**src/rtl/serial_adder_if.sv**
```systemverilog
// Operand/result bundle for serial_adder; the ovf wire exists only when SERIAL_ADDER_OVF_EN is defined.
interface serial_adder_if #(
    parameter int unsigned WIDTH = 8
);
    logic             start;
    logic [WIDTH-1:0] a;
    logic [WIDTH-1:0] b;
    logic             cin;
    logic             busy;
    logic             done;
    logic [WIDTH-1:0] sum;
    logic             carry;
`ifdef SERIAL_ADDER_OVF_EN
    logic             ovf;

    modport master (output start, a, b, cin, input busy, done, sum, carry, ovf);
    modport slave  (input start, a, b, cin, output busy, done, sum, carry, ovf);
`else
    modport master (output start, a, b, cin, input busy, done, sum, carry);
    modport slave  (input start, a, b, cin, output busy, done, sum, carry);
`endif
endinterface

```
**src/rtl/serial_adder.sv**
```systemverilog
// Bit-serial adder: one full-adder cell plus carry flop, LSB first, one bit per clock.
// Optional signed-overflow output enabled by SERIAL_ADDER_OVF_EN.
module serial_adder #(
    parameter int unsigned WIDTH = 8
) (
    input  logic          clk,
    input  logic          rst,
    serial_adder_if.slave bus
);
    localparam int unsigned CNT_W = (WIDTH > 2) ? $clog2(WIDTH) : 1;

    typedef enum logic [1:0] {
        IDLE  = 2'd0,
        SHIFT = 2'd1,
        DONE  = 2'd2
    } state_t;

    state_t           r_state, w_state_nxt;
    logic [WIDTH-1:0] r_a_sh, w_a_sh_nxt;
    logic [WIDTH-1:0] r_b_sh, w_b_sh_nxt;
    logic [WIDTH-1:0] r_res_sh, w_res_sh_nxt;
    logic             r_cf, w_cf_nxt;
    logic [CNT_W-1:0] r_cnt, w_cnt_nxt;
    logic [WIDTH-1:0] r_sum, w_sum_nxt;
    logic             r_carry, w_carry_nxt;
    logic             r_busy, w_busy_nxt;
    logic             r_done, w_done_nxt;
`ifdef SERIAL_ADDER_OVF_EN
    logic             r_ovf, w_ovf_nxt;
`endif

    logic             w_fa_sum;
    logic             w_fa_co;
    logic [WIDTH-1:0] w_res_shift;

    // The single full-adder cell and the result shift (new bit enters at the MSB).
    assign w_fa_sum    = r_a_sh[0] ^ r_b_sh[0] ^ r_cf;
    assign w_fa_co     = (r_a_sh[0] & r_b_sh[0]) | (r_a_sh[0] & r_cf) | (r_b_sh[0] & r_cf);
    assign w_res_shift = (r_res_sh >> 1) | (WIDTH'(w_fa_sum) << (WIDTH - 1));

    always_comb begin
        w_state_nxt  = r_state;
        w_a_sh_nxt   = r_a_sh;
        w_b_sh_nxt   = r_b_sh;
        w_res_sh_nxt = r_res_sh;
        w_cf_nxt     = r_cf;
        w_cnt_nxt    = r_cnt;
        w_sum_nxt    = r_sum;
        w_carry_nxt  = r_carry;
        w_busy_nxt   = r_busy;
        w_done_nxt   = 1'b0;
`ifdef SERIAL_ADDER_OVF_EN
        w_ovf_nxt    = r_ovf;
`endif
        case (r_state)
            IDLE, DONE: begin
                // DONE always leaves after one cycle; a start here chains straight into the next add.
                if (r_state == DONE) w_state_nxt = IDLE;
                if (bus.start) begin
                    w_state_nxt = SHIFT;
                    w_a_sh_nxt  = bus.a;
                    w_b_sh_nxt  = bus.b;
                    w_cf_nxt    = bus.cin;
                    w_cnt_nxt   = '0;
                    w_busy_nxt  = 1'b1;
                end
            end
            SHIFT: begin
                w_a_sh_nxt   = r_a_sh >> 1;
                w_b_sh_nxt   = r_b_sh >> 1;
                w_cf_nxt     = w_fa_co;
                w_res_sh_nxt = w_res_shift;
                w_cnt_nxt    = r_cnt + CNT_W'(1);
                if (r_cnt == CNT_W'(WIDTH - 1)) begin
                    w_state_nxt = DONE;
                    w_sum_nxt   = w_res_shift;
                    w_carry_nxt = w_fa_co;
                    w_busy_nxt  = 1'b0;
                    w_done_nxt  = 1'b1;
`ifdef SERIAL_ADDER_OVF_EN
                    // r_cf is the carry into the MSB, w_fa_co the carry out of it.
                    w_ovf_nxt   = r_cf ^ w_fa_co;
`endif
                end
            end
            default: w_state_nxt = IDLE;
        endcase
    end

    always_ff @(posedge clk) begin
        if (rst) begin
            r_state  <= IDLE;
            r_a_sh   <= '0;
            r_b_sh   <= '0;
            r_res_sh <= '0;
            r_cf     <= 1'b0;
            r_cnt    <= '0;
            r_sum    <= '0;
            r_carry  <= 1'b0;
            r_busy   <= 1'b0;
            r_done   <= 1'b0;
`ifdef SERIAL_ADDER_OVF_EN
            r_ovf    <= 1'b0;
`endif
        end else begin
            r_state  <= w_state_nxt;
            r_a_sh   <= w_a_sh_nxt;
            r_b_sh   <= w_b_sh_nxt;
            r_res_sh <= w_res_sh_nxt;
            r_cf     <= w_cf_nxt;
            r_cnt    <= w_cnt_nxt;
            r_sum    <= w_sum_nxt;
            r_carry  <= w_carry_nxt;
            r_busy   <= w_busy_nxt;
            r_done   <= w_done_nxt;
`ifdef SERIAL_ADDER_OVF_EN
            r_ovf    <= w_ovf_nxt;
`endif
        end
    end

    assign bus.busy  = r_busy;
    assign bus.done  = r_done;
    assign bus.sum   = r_sum;
    assign bus.carry = r_carry;
`ifdef SERIAL_ADDER_OVF_EN
    assign bus.ovf   = r_ovf;
`endif
endmodule

```
**src/flat_wrapper.sv**
```systemverilog
// flat-port wrapper written by rule: the top's interface ports become plain ports
module serial_adder_flat 
#(
    parameter int unsigned WIDTH = 8
)
  (clk, rst, bus_start, bus_a, bus_b, bus_cin, bus_busy, bus_done, bus_sum, bus_carry);
  serial_adder_if #(.WIDTH(WIDTH)) bus_i ();
  input  logic clk;
  input  logic rst;
  input wire logic [$bits(bus_i.start)-1:0] bus_start;
  input wire logic [$bits(bus_i.a)-1:0] bus_a;
  input wire logic [$bits(bus_i.b)-1:0] bus_b;
  input wire logic [$bits(bus_i.cin)-1:0] bus_cin;
  output wire logic [$bits(bus_i.busy)-1:0] bus_busy;
  output wire logic [$bits(bus_i.done)-1:0] bus_done;
  output wire logic [$bits(bus_i.sum)-1:0] bus_sum;
  output wire logic [$bits(bus_i.carry)-1:0] bus_carry;
  assign bus_i.start = bus_start;
  assign bus_i.a = bus_a;
  assign bus_i.b = bus_b;
  assign bus_i.cin = bus_cin;
  assign bus_busy = bus_i.busy;
  assign bus_done = bus_i.done;
  assign bus_sum = bus_i.sum;
  assign bus_carry = bus_i.carry;
  serial_adder #(.WIDTH(WIDTH)) u_core (.clk(clk), .rst(rst), .bus(bus_i));
endmodule
```
**config.mk**
```make
export PLATFORM = asap7
export DESIGN_NAME = serial_adder_flat
export DESIGN_NICKNAME = d
export VERILOG_FILES = /design/src/rtl/serial_adder_if.sv /design/src/rtl/serial_adder.sv /design/src/flat_wrapper.sv
export SDC_FILE = /design/constraint.sdc
export NUM_CORES = 1
export LEC_CHECK = 0
export ABC_AREA = 1
export BUFFER_PORTS_ARGS = -buffer_cell BUFx4_ASAP7_75t_R
export CORE_MARGIN = 1
export CORE_UTILIZATION = 40
export CORNER = BC
export DETAILED_ROUTE_END_ITERATION = 16
export SKIP_LAST_GASP = 1
export SYNTH_ARGS = -nofsm -noshare
export SYNTH_HDL_FRONTEND = slang
export SYNTH_SLANG_ARGS = --single-unit
```
**constraint.sdc**
```tcl
# times in ps, capacitances in fF
create_clock -name clk -period 145 [get_ports clk]
set_clock_uncertainty 5 [all_clocks]
set_input_delay 7.25 -clock clk [delete_from_list [all_inputs] [get_ports clk]]
set_output_delay 7.25 -clock clk [all_outputs]
set_load 5 [all_outputs]
```
==> flow_summary.json, run 1 <==
{
  "p_leak_nw": 23.7,
  "clk_path_buf_depth": 2,
  "cp.arrival_ps": 171,
  "grt_pass1_vias": 1956,
  "rsz0062_at_grt": "true",
  "p_sw_mw": 0.268,
  "synth_top_cells_by_area": "DFFHQNx1 41%, AOI21x1 15%, AOI22x1 7.8%",
  "intPower_mw": 0.630,
  "synth_cells": 213,
  "dr_wl_m4_um": 26,
  "grt_busiest_layer": "M2",
  "timing.slew.headroom_pct": 85.1,
  "seq_area_frac_synth_pct": 41.5,
  "ys_async_sr_fraction_pct": 0,
  "crit_family": "flip-flops",
  "setup_viol": 2,
  "clock-sinks": 40,
  "fillCellCount": 394,
  "ioPinCount": 31,
  "drc": 0,
  "finalNonFillerCells": 364,
  "initial_core_util_pct": 41.8,
  "diodes": 0,
  "via_per_inst": 5.37,
  "fin_crit_ps": 146,
  "synth_comb_area_leader": "compound AO/OA/AOI/OAI gates",
  "io_buffers": 30,
  "die_w_um": 10.4,
  "whs_ps": 3.12,
  "synthXorXnorAreaFrac_pct": 0,
  "switching_share_pct": 29.8,
  "worstPathMaxFanout": 5,
  "post_synth_and_or_nand_nor_area_fraction_pct": 16.5,
  "cts_made_buffers": 5,
  "grt_first_pass_wirelength_um": 790,
  "synth_adder_area_share_pct": 0.725,
  "die_area_um2": 108,
  "syn_to_final_growth_pct": 38.4,
  "worst_pin_slew_ps": 47.7,
  "grt_usage_pct": 5.64,
  "grt_max_degree": 20,
  "h-tree-depth": 2,
  "crit_slowest_cell": "DFFHQNx2",
  "timing.fmax_mhz": 6860,
  "power.share.clock_pct": 23.8,
  "synth_common_cells": "43 x INVx1, 40 x DFFHQNx1, 37 x AOI21x1, 23 x NAND2x1, 15 x AOI22x1",
  "synth_top_cell_by_area": "DFFHQNx1",
  "ys_ff_latch": 40,
  "dp_hpwl_um": 317,
  "seqPwrFrac_pct": 50.8,
  "dr.pass1.iters": 4,
  "finalHoldViolations": 0,
  "dp_cells": 307,
  "layout_setup_ws_ps": -0.691,
  "drt_wl_total_um": 471,
  "core_area_um2": 67.4,
  "seq_area_um2": 11.7,
  "end_kind": "register",
  "violations": "setup timing",
  "placed_area_um2": 34.0,
  "power.density_nw_per_um2": 23100,
  "die_h_um": 10.4,
  "yosysWarnings": 1,
  "vias": 1954,
  "yosysMostFrequentCell": "INVx1",
  "drtIter0Drc": 16,
  "ant_nets": 0,
  "root_buffer": "BUFx2",
  "critical_path.max_stage_delay_ps": 52,
  "fin_util_pct": 57.8,
  "vdd_ir_drop_max_mv": 4.98,
  "worstPathRequired_ps": 170,
  "critPathLaunchType": "register",
  "ys_types": 20,
  "critPathBufInv": 2,
  "wl_m2_um": 195,
  "avgSynthCellArea_um2": 0.132,
  "use_m2_pct": 11.6,
  "syn_nets": 234,
  "synth_area_um2": 28.1,
  "drive_gt1_share_pct": 39.5,
  "row_count": 30,
  "drv_cap": 0,
  "path_class": "reg2reg",
  "wl_m3_um": 230,
  "slew_violations": 0,
  "fin_total_pwr_mw": 0.898,
  "synth_top_flop_cell": "DFFHQNx1",
  "wl_per_cell_um": 1.29,
  "fin_crit_sh_pct": 100,
  "status": "finished with violations",
  "gr-usage-m4_pct": 2.64,
  "final_area_um2": 38.9,
  "path_cells": "BUFx6f, NOR2x2, NOR2x2, BUFx6f, NAND2x1, AOI21x1",
  "comb_power_share_pct": 25.4,
  "cts_tree": "built",
  "hp-class": "in2reg",
  "layout.nets": 324,
  "multi_input_area_um2": 13.8,
  "grt_overflow": 0,
  "grt_use_m3_pct": 10.9,
  "yosysTopAreaCellShare_pct": 41.5,
  "synth_compound_area_share_pct": 30.7,
  "gp_congestion": 0.514,
  "clkTransAtPathRegs_ps": 26,
  "worstSkewPairLatency_ps": 38
}
logic make-up (layout without fill, tap and decap cells):
group           count (synthesis)  count (layout)
fa+ha+maj                       1               1
flops                          40              40
simple gates                   42              42
compound gates                 73              73
buf+inv                        57             148
power by group through the flow:
stage	registers, mW	logic (mW)	clock network (mW)
after CTS	0.456	0.210	0.219
after global routing	0.457	0.238	0.231
after detailed placement	0.472	0.182	0
final	0.456	0.228	0.214
after floorplan	0.472	0.135	0
after global placement	0.472	0.181	0
worst reg2reg max path, stage delays in order (launching register included):
cell	delay, ps
DFFHQNx2	52
BUFx6f	16
NOR2x2	12
NOR2x2	16
BUFx6f	19
NAND2x1	9
AOI21x1	8
layout by cell type, fill, tap and decap left out, types with 10 or more instances in the layout:
master and n:
BUFx6f 13, BUFx2 45, BUFx3 13, AOI22x1 15, AOI21x1 37, AO21x1 10
INVx1 40, OAI21x1 10, NAND2x1 17, BUFx4 30, DFFHQNx1 39
layout make-up:
cell class              instances  share of cell area [%]
well taps                      60                    4.49
inverters                      45                    5.32
clock buffers                   8                    1.61
multi-input cells             116                    35.5
flip-flops and latches         40                    30.0
repair buffers                 95                    23.1
final timing paths:
| kind | to | cells past startpoint | slack (ps) | startpoint |
|---|---|---|---|---|
| worst max-delay path | u_core.r_cf$_SDFFE_PP0P_ | 6 | -0.7 | u_core.r_state[0]$_SDFFE_PP0P_ |
| worst min-delay path | u_core.r_a_sh[4]$_SDFFE_PP0P_ | 5 | 3 | bus_a[4] |
| worst max register to register | u_core.r_cf$_SDFFE_PP0P_ | 6 | -0.7 | u_core.r_state[0]$_SDFFE_PP0P_ |
| worst min register to register | u_core.r_res_sh[3]$_SDFFE_PP0P_ | 1 | 32 | u_core.r_res_sh[4]$_SDFFE_PP0P_ |
registers in the layout, indices dropped and copies added (netlist names), 2 cells and up:
signal,cells
u_core.bus.sum,8
u_core.r_b_sh,8
u_core.r_res_sh,7
u_core.r_cnt,3
u_core.r_a_sh,8
u_core.r_state,2
per-layer routing:
metal,vias to the layer above,part of all wire [%]
M1,859,-
M2,1020,41
M3,58,49
M4,17,5.5
M5,0,4.0
M6,0,0
M7,-,0
metrics by stage:
step	setup WS [ps]	setup TNS (ps)
global placement	-2.23	-16.2
global route	-5.79	-110
CTS	-0.167	-0.302
finish	-0.691	-0.831
detailed placement	-4.40	-33.1
floorplan	-0.479	-0.479
repair_timing:
action / in CTS / in global routing
setup endpoints to repair: 13 / 28
pin swaps: 2 / 4
hold buffers: 38 / 0
hold endpoints to repair: 28 / 0
resized for setup: 2 / 11
setup buffers: 3 / 6
cloned: 0 / 2
Note: power is estimated with default switching activity, not from simulation.
==> run 2: changes to the inputs <==
- ABC_AREA: 1 -> unset
==> run 2 against run 1 <==
  * The flow still finishes with violations (setup timing)
  * Worst setup slack lost 4.9 ps
  * Synthesized area down 6.9%
  * Die area decreased by 5.6%
  * Critical path type unchanged
==> flow_summary.json, run 2 <==
{
  "ys_ff_latch": 40,
  "hp-class": "in2reg",
  "fin_util_pct": 54.8,
  "initial_core_util_pct": 41.6,
  "yosysWarnings": 1,
  "final_cell_mix": "39 x DFFHQNx1, 36 x INVx1, 30 x BUFx4, 28 x BUFx2, 20 x BUFx3",
  "worst_pin_slew_ps": 43.4,
  "grt_overflow": 0,
  "seq_area_frac_synth_pct": 44.5,
  "dp_cells": 283,
  "drt_wl_total_um": 539,
  "die_w_um": 10.1,
  "synth_compound_area_share_pct": 35.4,
  "critPathLaunchType": "register",
  "via_per_inst": 6.59,
  "fin_crit_ps": 151,
  "synth_common_cells": "40 x DFFHQNx1, 36 x INVx1, 19 x OA211x2, 19 x OA21x2, 17 x BUFx2",
  "timing.slew.headroom_pct": 86.4,
  "switching_share_pct": 25.4,
  "p_leak_nw": 21.7,
  "syn_nets": 212,
  "intPower_mw": 0.641,
  "dr_wl_m4_um": 44,
  "post_synth_and_or_nand_nor_area_fraction_pct": 7.46,
  "io_buffers": 30,
  "synth_top_cell_by_area": "DFFHQNx1",
  "avgSynthCellArea_um2": 0.137,
  "yosysMostFrequentCell": "DFFHQNx1",
  "layout.nets": 278,
  "finalSetupTns_ps": -58.3,
  "core_area_um2": 63.0,
  "slew_violations": 0,
  "row_count": 29,
  "comb_power_share_pct": 19.8,
  "synth_comb_area_leader": "compound AO/OA/AOI/OAI gates",
  "worstReg2RegEnd": "u_core.r_cnt[1]$_SDFFE_PP0P_",
  "dp_hpwl_um": 384,
  "drc": 0,
  "gp_congestion": 0.565,
  "finalHoldViolations": 0,
  "dr.pass1.iters": 3,
  "cts_made_buffers": 5,
  "clk_path_buf_depth": 2,
  "hold_depth": 4,
  "fin_crit_sh_pct": 104,
  "synth_top_flop_cell": "DFFHQNx1",
  "finalNonFillerCells": 315,
  "timing.fmax_mhz": 6640,
  "violations": "setup timing",
  "synth_area_um2": 26.2,
  "status": "finished with violations",
  "root_buffer": "BUFx2",
  "power.share.clock_pct": 27.1,
  "worstPathMaxFanout": 11,
  "worstSkewPairLatency_ps": 39,
  "layout_setup_ws_ps": -5.56,
  "wl_m2_um": 209,
  "h-tree-depth": 2,
  "clock-sinks": 40,
  "cts_tree": "built",
  "cp.arrival_ps": 179,
  "p_sw_mw": 0.218,
  "end_kind": "register",
  "grt_first_pass_wirelength_um": 895,
  "wl_m3_um": 271,
  "ioPinCount": 31,
  "min_from": "rst",
  "path_class": "reg2reg",
  "drive_gt1_share_pct": 50.6,
  "ys_async_sr_fraction_pct": 0,
  "diodes": 0,
  "yosysTopAreaCellShare_pct": 44.5,
  "drv_cap": 0,
  "grt_usage_pct": 6.85,
  "reg2regPathDepth": 5,
  "die_h_um": 10.1,
  "seqPwrFrac_pct": 53.2,
  "synthXorXnorAreaFrac_pct": 0,
  "clkTransAtPathRegs_ps": 26,
  "synth_adder_area_share_pct": 0.779,
  "synth_cells": 191,
  "synth_top_cells_by_area": "DFFHQNx1 45%, OA211x2 8.5%, OA21x2 7.4%",
  "r2r_start": "u_core.r_state[0]$_SDFFE_PP0P_",
  "die_area_um2": 102,
  "grt_max_degree": 18,
  "drtIter0Drc": 48,
  "power.density_nw_per_um2": 24900,
  "final_common_cell": "DFFHQNx1",
  "vias": 2077,
  "vdd_ir_drop_max_mv": 5.25,
  "wl_per_cell_um": 1.71,
  "ys_types": 23,
  "rsz0062_at_grt": "true",
  "ant_nets": 0,
  "setup_viol": 25,
  "worstPathRequired_ps": 174,
  "syn_to_final_growth_pct": 31.8,
  "hold_path_end": "u_core.r_cnt[2]$_SDFFE_PP0P_",
  "grt_pass1_vias": 2026,
  "rrSetupSlack_ps": -6
}
-- run 2: changes by cell type in the layout (fill, tap and decap cells not counted), moves of 8 or more --
cell	delta
OA211x2	+19
BUFx6f	-8
NAND3x1	-9
BUFx2	-17
AOI21x1	-36
OAI21x1	-9
OAI22x1	+9
AO32x1	+15
NAND2x1	-17
AOI22x1	-15
AND3x1	+10
AO21x1	-10
OA21x2	+18
-- run 2: how the worst max path moves through the flow --
stage	from	to	slack, ps	depth (start not counted)
after floorplan	u_core.r_cnt[0]$_SDFFE_PP0P_	u_core.bus.carry$_SDFFE_PP0P_	-10	5
after global routing	u_core.r_state[0]$_SDFFE_PP0P_	u_core.r_cnt[1]$_SDFFE_PP0P_	-8	5
final	u_core.r_state[0]$_SDFFE_PP0P_	u_core.r_cnt[1]$_SDFFE_PP0P_	-6	5
after detailed placement	u_core.r_state[0]$_SDFFE_PP0P_	u_core.bus.sum[0]$_SDFFE_PP0P_	-5	4
after CTS	u_core.r_state[0]$_SDFFE_PP0P_	u_core.r_cnt[1]$_SDFFE_PP0P_	-4	5
after global placement	u_core.r_state[0]$_SDFFE_PP0P_	u_core.bus.sum[0]$_SDFFE_PP0P_	-5	4
-- run 2: power by group through the flow --
stage / logic [mW] / registers, mW / clock network [mW]
final: 0.170 / 0.457 / 0.233
after global routing: 0.176 / 0.458 / 0.244
after CTS: 0.170 / 0.457 / 0.236
after detailed placement: 0.149 / 0.473 / 0
after global placement: 0.148 / 0.473 / 0
after floorplan: 0.108 / 0.472 / 0
-- run 2: logic make-up (layout without fill, tap and decap cells) --
group           after synthesis  after routing
buf+inv                      55            120
simple gates                 21             21
compound gates               74             75
fa+ha+maj                     1              1
flops                        40             40
-- run 2: worst max-delay path: stages (launching register included) --
cell and delay (ps):
DFFHQNx2 53, BUFx3 20, NAND2x2 11, BUFx6f 16, OA211x2 21, OA31x2 18
-- run 2: final cells by class --
| type | instances | area (um2) |
|---|---|---|
| Sequential cell | 40 | 11.7 |
| Clock buffer | 7 | 0.671 |
| Multi-Input combinational cell | 97 | 11.8 |
| Inverter | 36 | 1.57 |
| Fill cell | 350 | 28.5 |
| Timing Repair Buffer | 77 | 7.14 |
| Tap cell | 58 | 1.69 |
-- run 2: metal layers --
metal | track usage [%] | vias up | part of all wire, %
M7 | 0 | - | 0
M6 | 0 | 0 | 0
M5 | 2.03 | 0 | 2.6
M4 | 2.51 | 20 | 8.2
M3 | 14.4 | 108 | 50
M2 | 14.4 | 1136 | 39
M1 | - | 813 | -
-- run 2: stage by stage --
| step | power [mW] | setup slack (ps) | area (um2) | hold slack (ps) |
|---|---|---|---|---|
| floorplan | 0.579 | -9.68 | 26.4 | 13.2 |
| global route | 0.878 | -7.78 | 34.5 | 2.92 |
| CTS | 0.863 | -3.63 | 34.5 | 3.04 |
| detailed placement | 0.622 | -5.43 | 31.7 | 22.9 |
| global placement | 0.621 | -4.99 | 31.7 | 22.7 |
| finish | 0.859 | -5.56 | 34.5 | 4.30 |
-- run 2: what timing repair did --
item                       4_1_cts  5_1_grt
hold endpoints to repair        25        0
hold buffers                    21        0
pin swaps                        2        0
gates resized for setup          3        0
gates cloned                     2        0
setup endpoints to repair       16       36
setup buffers                    2        0
==> run 3: changes to the inputs <==
- CORE_MARGIN: 1 -> 1.2
==> run 3 against run 2 <==
  * The flow still finishes with violations (setup timing)
  * First-iteration DRC count is 35% lower
  * Largest power group unchanged
  * Power is 1.3% lower
  * Count of clock-buffer cells in the layout stayed put
  * Clock power is 4% lower
  * Flip-flop and latch count stayed put
  * Sequential power hardly changed
  * Global-route usage is 0.80 points lower
  * Cell area is 0.46% lower
  * Via count is 3.0% lower
==> flow_summary.json, run 3 (synthesis gave the netlist of run 2 again) <==
{
  "end_kind": "register",
  "worstReg2RegEnd": "u_core.bus.sum[3]$_SDFFE_PP0P_",
  "status": "finished with violations",
  "comb_power_share_pct": 19.8,
  "worstPathMaxFanout": 5,
  "fin_crit_sh_pct": 101,
  "io_buffers": 30,
  "final_area_um2": 34.4,
  "switching_share_pct": 26.7,
  "dr.pass1.iters": 2,
  "r2r_start": "u_core.r_cnt[1]$_SDFFE_PP0P_",
  "drtIter0Drc": 31,
  "grt_first_pass_wirelength_um": 882,
  "diodes": 0,
  "intPower_mw": 0.621,
  "finalNonFillerCells": 313,
  "die_area_um2": 110,
  "final_common_cell": "DFFHQNx1",
  "layout.nets": 275,
  "cts_tree": "built",
  "die_w_um": 10.5,
  "p_sw_mw": 0.227,
  "grt_pass1_vias": 1994,
  "hp-class": "in2reg",
  "min_from": "bus_a[7]",
  "whs_ps": 3.34,
  "row_count": 29,
  "wl_per_cell_um": 1.65,
  "cp.arrival_ps": 170,
  "worstPathRequired_ps": 169,
  "drt_wl_total_um": 518,
  "final_cell_mix": "39 x DFFHQNx1, 34 x INVx1, 30 x BUFx4, 26 x BUFx2",
  "fin_crit_ps": 146,
  "ant_nets": 0,
  "p_leak_nw": 21.5,
  "vias": 2015,
  "drive_gt1_share_pct": 50.6,
  "vdd_ir_drop_max_mv": 5.78,
  "dp_cells": 280,
  "clkTransAtPathRegs_ps": 28,
  "slew_violations": 0,
  "hold_depth": 4,
  "die_h_um": 10.5,
  "timing.slew.headroom_pct": 86.8,
  "placed_area_um2": 31.5,
  "layout_setup_ws_ps": -1.26,
  "rsz0062_at_grt": "true",
  "grt_max_degree": 30,
  "via_per_inst": 6.44,
  "h-tree-depth": 2,
  "setup_viol": 8,
  "reg2regPathDepth": 4,
  "power.density_nw_per_um2": 24700,
  "dr_wl_m4_um": 41,
  "clk_path_buf_depth": 2,
  "power.share.clock_pct": 26.4,
  "initial_core_util_pct": 41.6,
  "seqPwrFrac_pct": 53.8,
  "grt_overflow": 0,
  "gp_congestion": 0.533,
  "finalHoldViolations": 0,
  "critPathLaunchType": "register",
  "worstSkewPairLatency_ps": 40,
  "wl_m3_um": 245,
  "syn_to_final_growth_pct": 31.2,
  "hold_path_end": "u_core.r_a_sh[7]$_SDFFE_PP0P_",
  "drc": 0,
  "violations": "setup timing",
  "root_buffer": "BUFx2",
  "rrSetupSlack_ps": -1,
  "timing.fmax_mhz": 6840,
  "clock-sinks": 40,
  "wl_m2_um": 212,
  "core_area_um2": 63.0,
  "dp_hpwl_um": 351,
  "worst_pin_slew_ps": 42.1,
  "grt_usage_pct": 6.05,
  "path_class": "reg2reg",
  "cts_made_buffers": 5,
  "fin_total_pwr_mw": 0.848,
  "drv_cap": 0,
  "ioPinCount": 31
}
[run 3: changes by cell type in the layout (fill, tap and decap cells not counted), moves of 2 or more]
| cell | delta |
|---|---|
| BUFx4f | +4 |
| BUFx2 | -2 |
| INVx1 | -2 |
| INVx2 | +2 |
| BUFx3 | -4 |
[run 3: worst max path at each step]
stage	startpoint	endpoint	slack, ps	depth (start not counted)
floorplan	u_core.r_cnt[0]$_SDFFE_PP0P_	u_core.bus.carry$_SDFFE_PP0P_	-10	5
global placement	u_core.r_state[0]$_SDFFE_PP0P_	u_core.bus.sum[7]$_SDFFE_PP0P_	-0.7	4
detailed placement	u_core.r_state[0]$_SDFFE_PP0P_	u_core.r_b_sh[2]$_SDFFE_PP0P_	-2	4
CTS	u_core.r_cnt[1]$_SDFFE_PP0P_	u_core.bus.sum[2]$_SDFFE_PP0P_	-2	4
global route	u_core.r_cnt[0]$_SDFFE_PP0P_	u_core.bus.sum[3]$_SDFFE_PP0P_	-7	4
finish	u_core.r_cnt[1]$_SDFFE_PP0P_	u_core.bus.sum[3]$_SDFFE_PP0P_	-1	4
[run 3: worst max-delay path: stages (launching register included)]
cell and delay [ps]:
DFFHQNx1 42, OR3x1 27, OR4x1 32, BUFx3 21
OAI22x1 9
[run 3: metal layers]
metal | vias to the layer above | track usage, % | part of all wire, %
M5 | 0 | 2.12 | 3.7
M7 | - | 0 | 0
M3 | 121 | 11.9 | 47
M1 | 808 | - | -
M6 | 0 | 0 | 0
M2 | 1064 | 13.3 | 41
M4 | 22 | 2.12 | 7.9
[run 3: timing repair]
action	CTS	global route
hold endpoints to repair	25	0
gates resized for setup	4	4
hold buffers	21	0
cloned	1	1
endpoints found under the setup margin	12	23
setup buffers	2	0
pin swaps	4	4
[run 3: area by class of cell]
cell class | instances | area, um2
well taps | 58 | 1.69
inverters | 36 | 1.60
fillers | 326 | 28.6
flip-flops and latches | 40 | 11.7
multi-input cells | 97 | 11.8
repair buffers | 74 | 6.95
clock inverters | 1 | 0.0729
clock buffers | 7 | 0.598
[run 3: metrics by stage]
stage / util, % / setup WS [ps] / TNS [ps]
3_3_place_gp: 50.0 / -0.671 / -2.51
5_1_grt: 54.6 / -7.01 / -57.0
6_report: 54.6 / -1.26 / -5.58
2_1_floorplan: - / -9.68 / -110
3_5_place_dp: 50.0 / -2.07 / -25.4
4_1_cts: 54.1 / -1.68 / -7.59
[run 3: power by group through the flow]
stage               Combinational (mW)  Sequential (mW)  Clock, mW
floorplan                        0.108            0.472          0
global placement                 0.146            0.473          0
detailed placement               0.146            0.473          0
CTS                              0.165            0.456      0.229
global route                     0.175            0.458      0.239
finish                           0.168            0.456      0.224
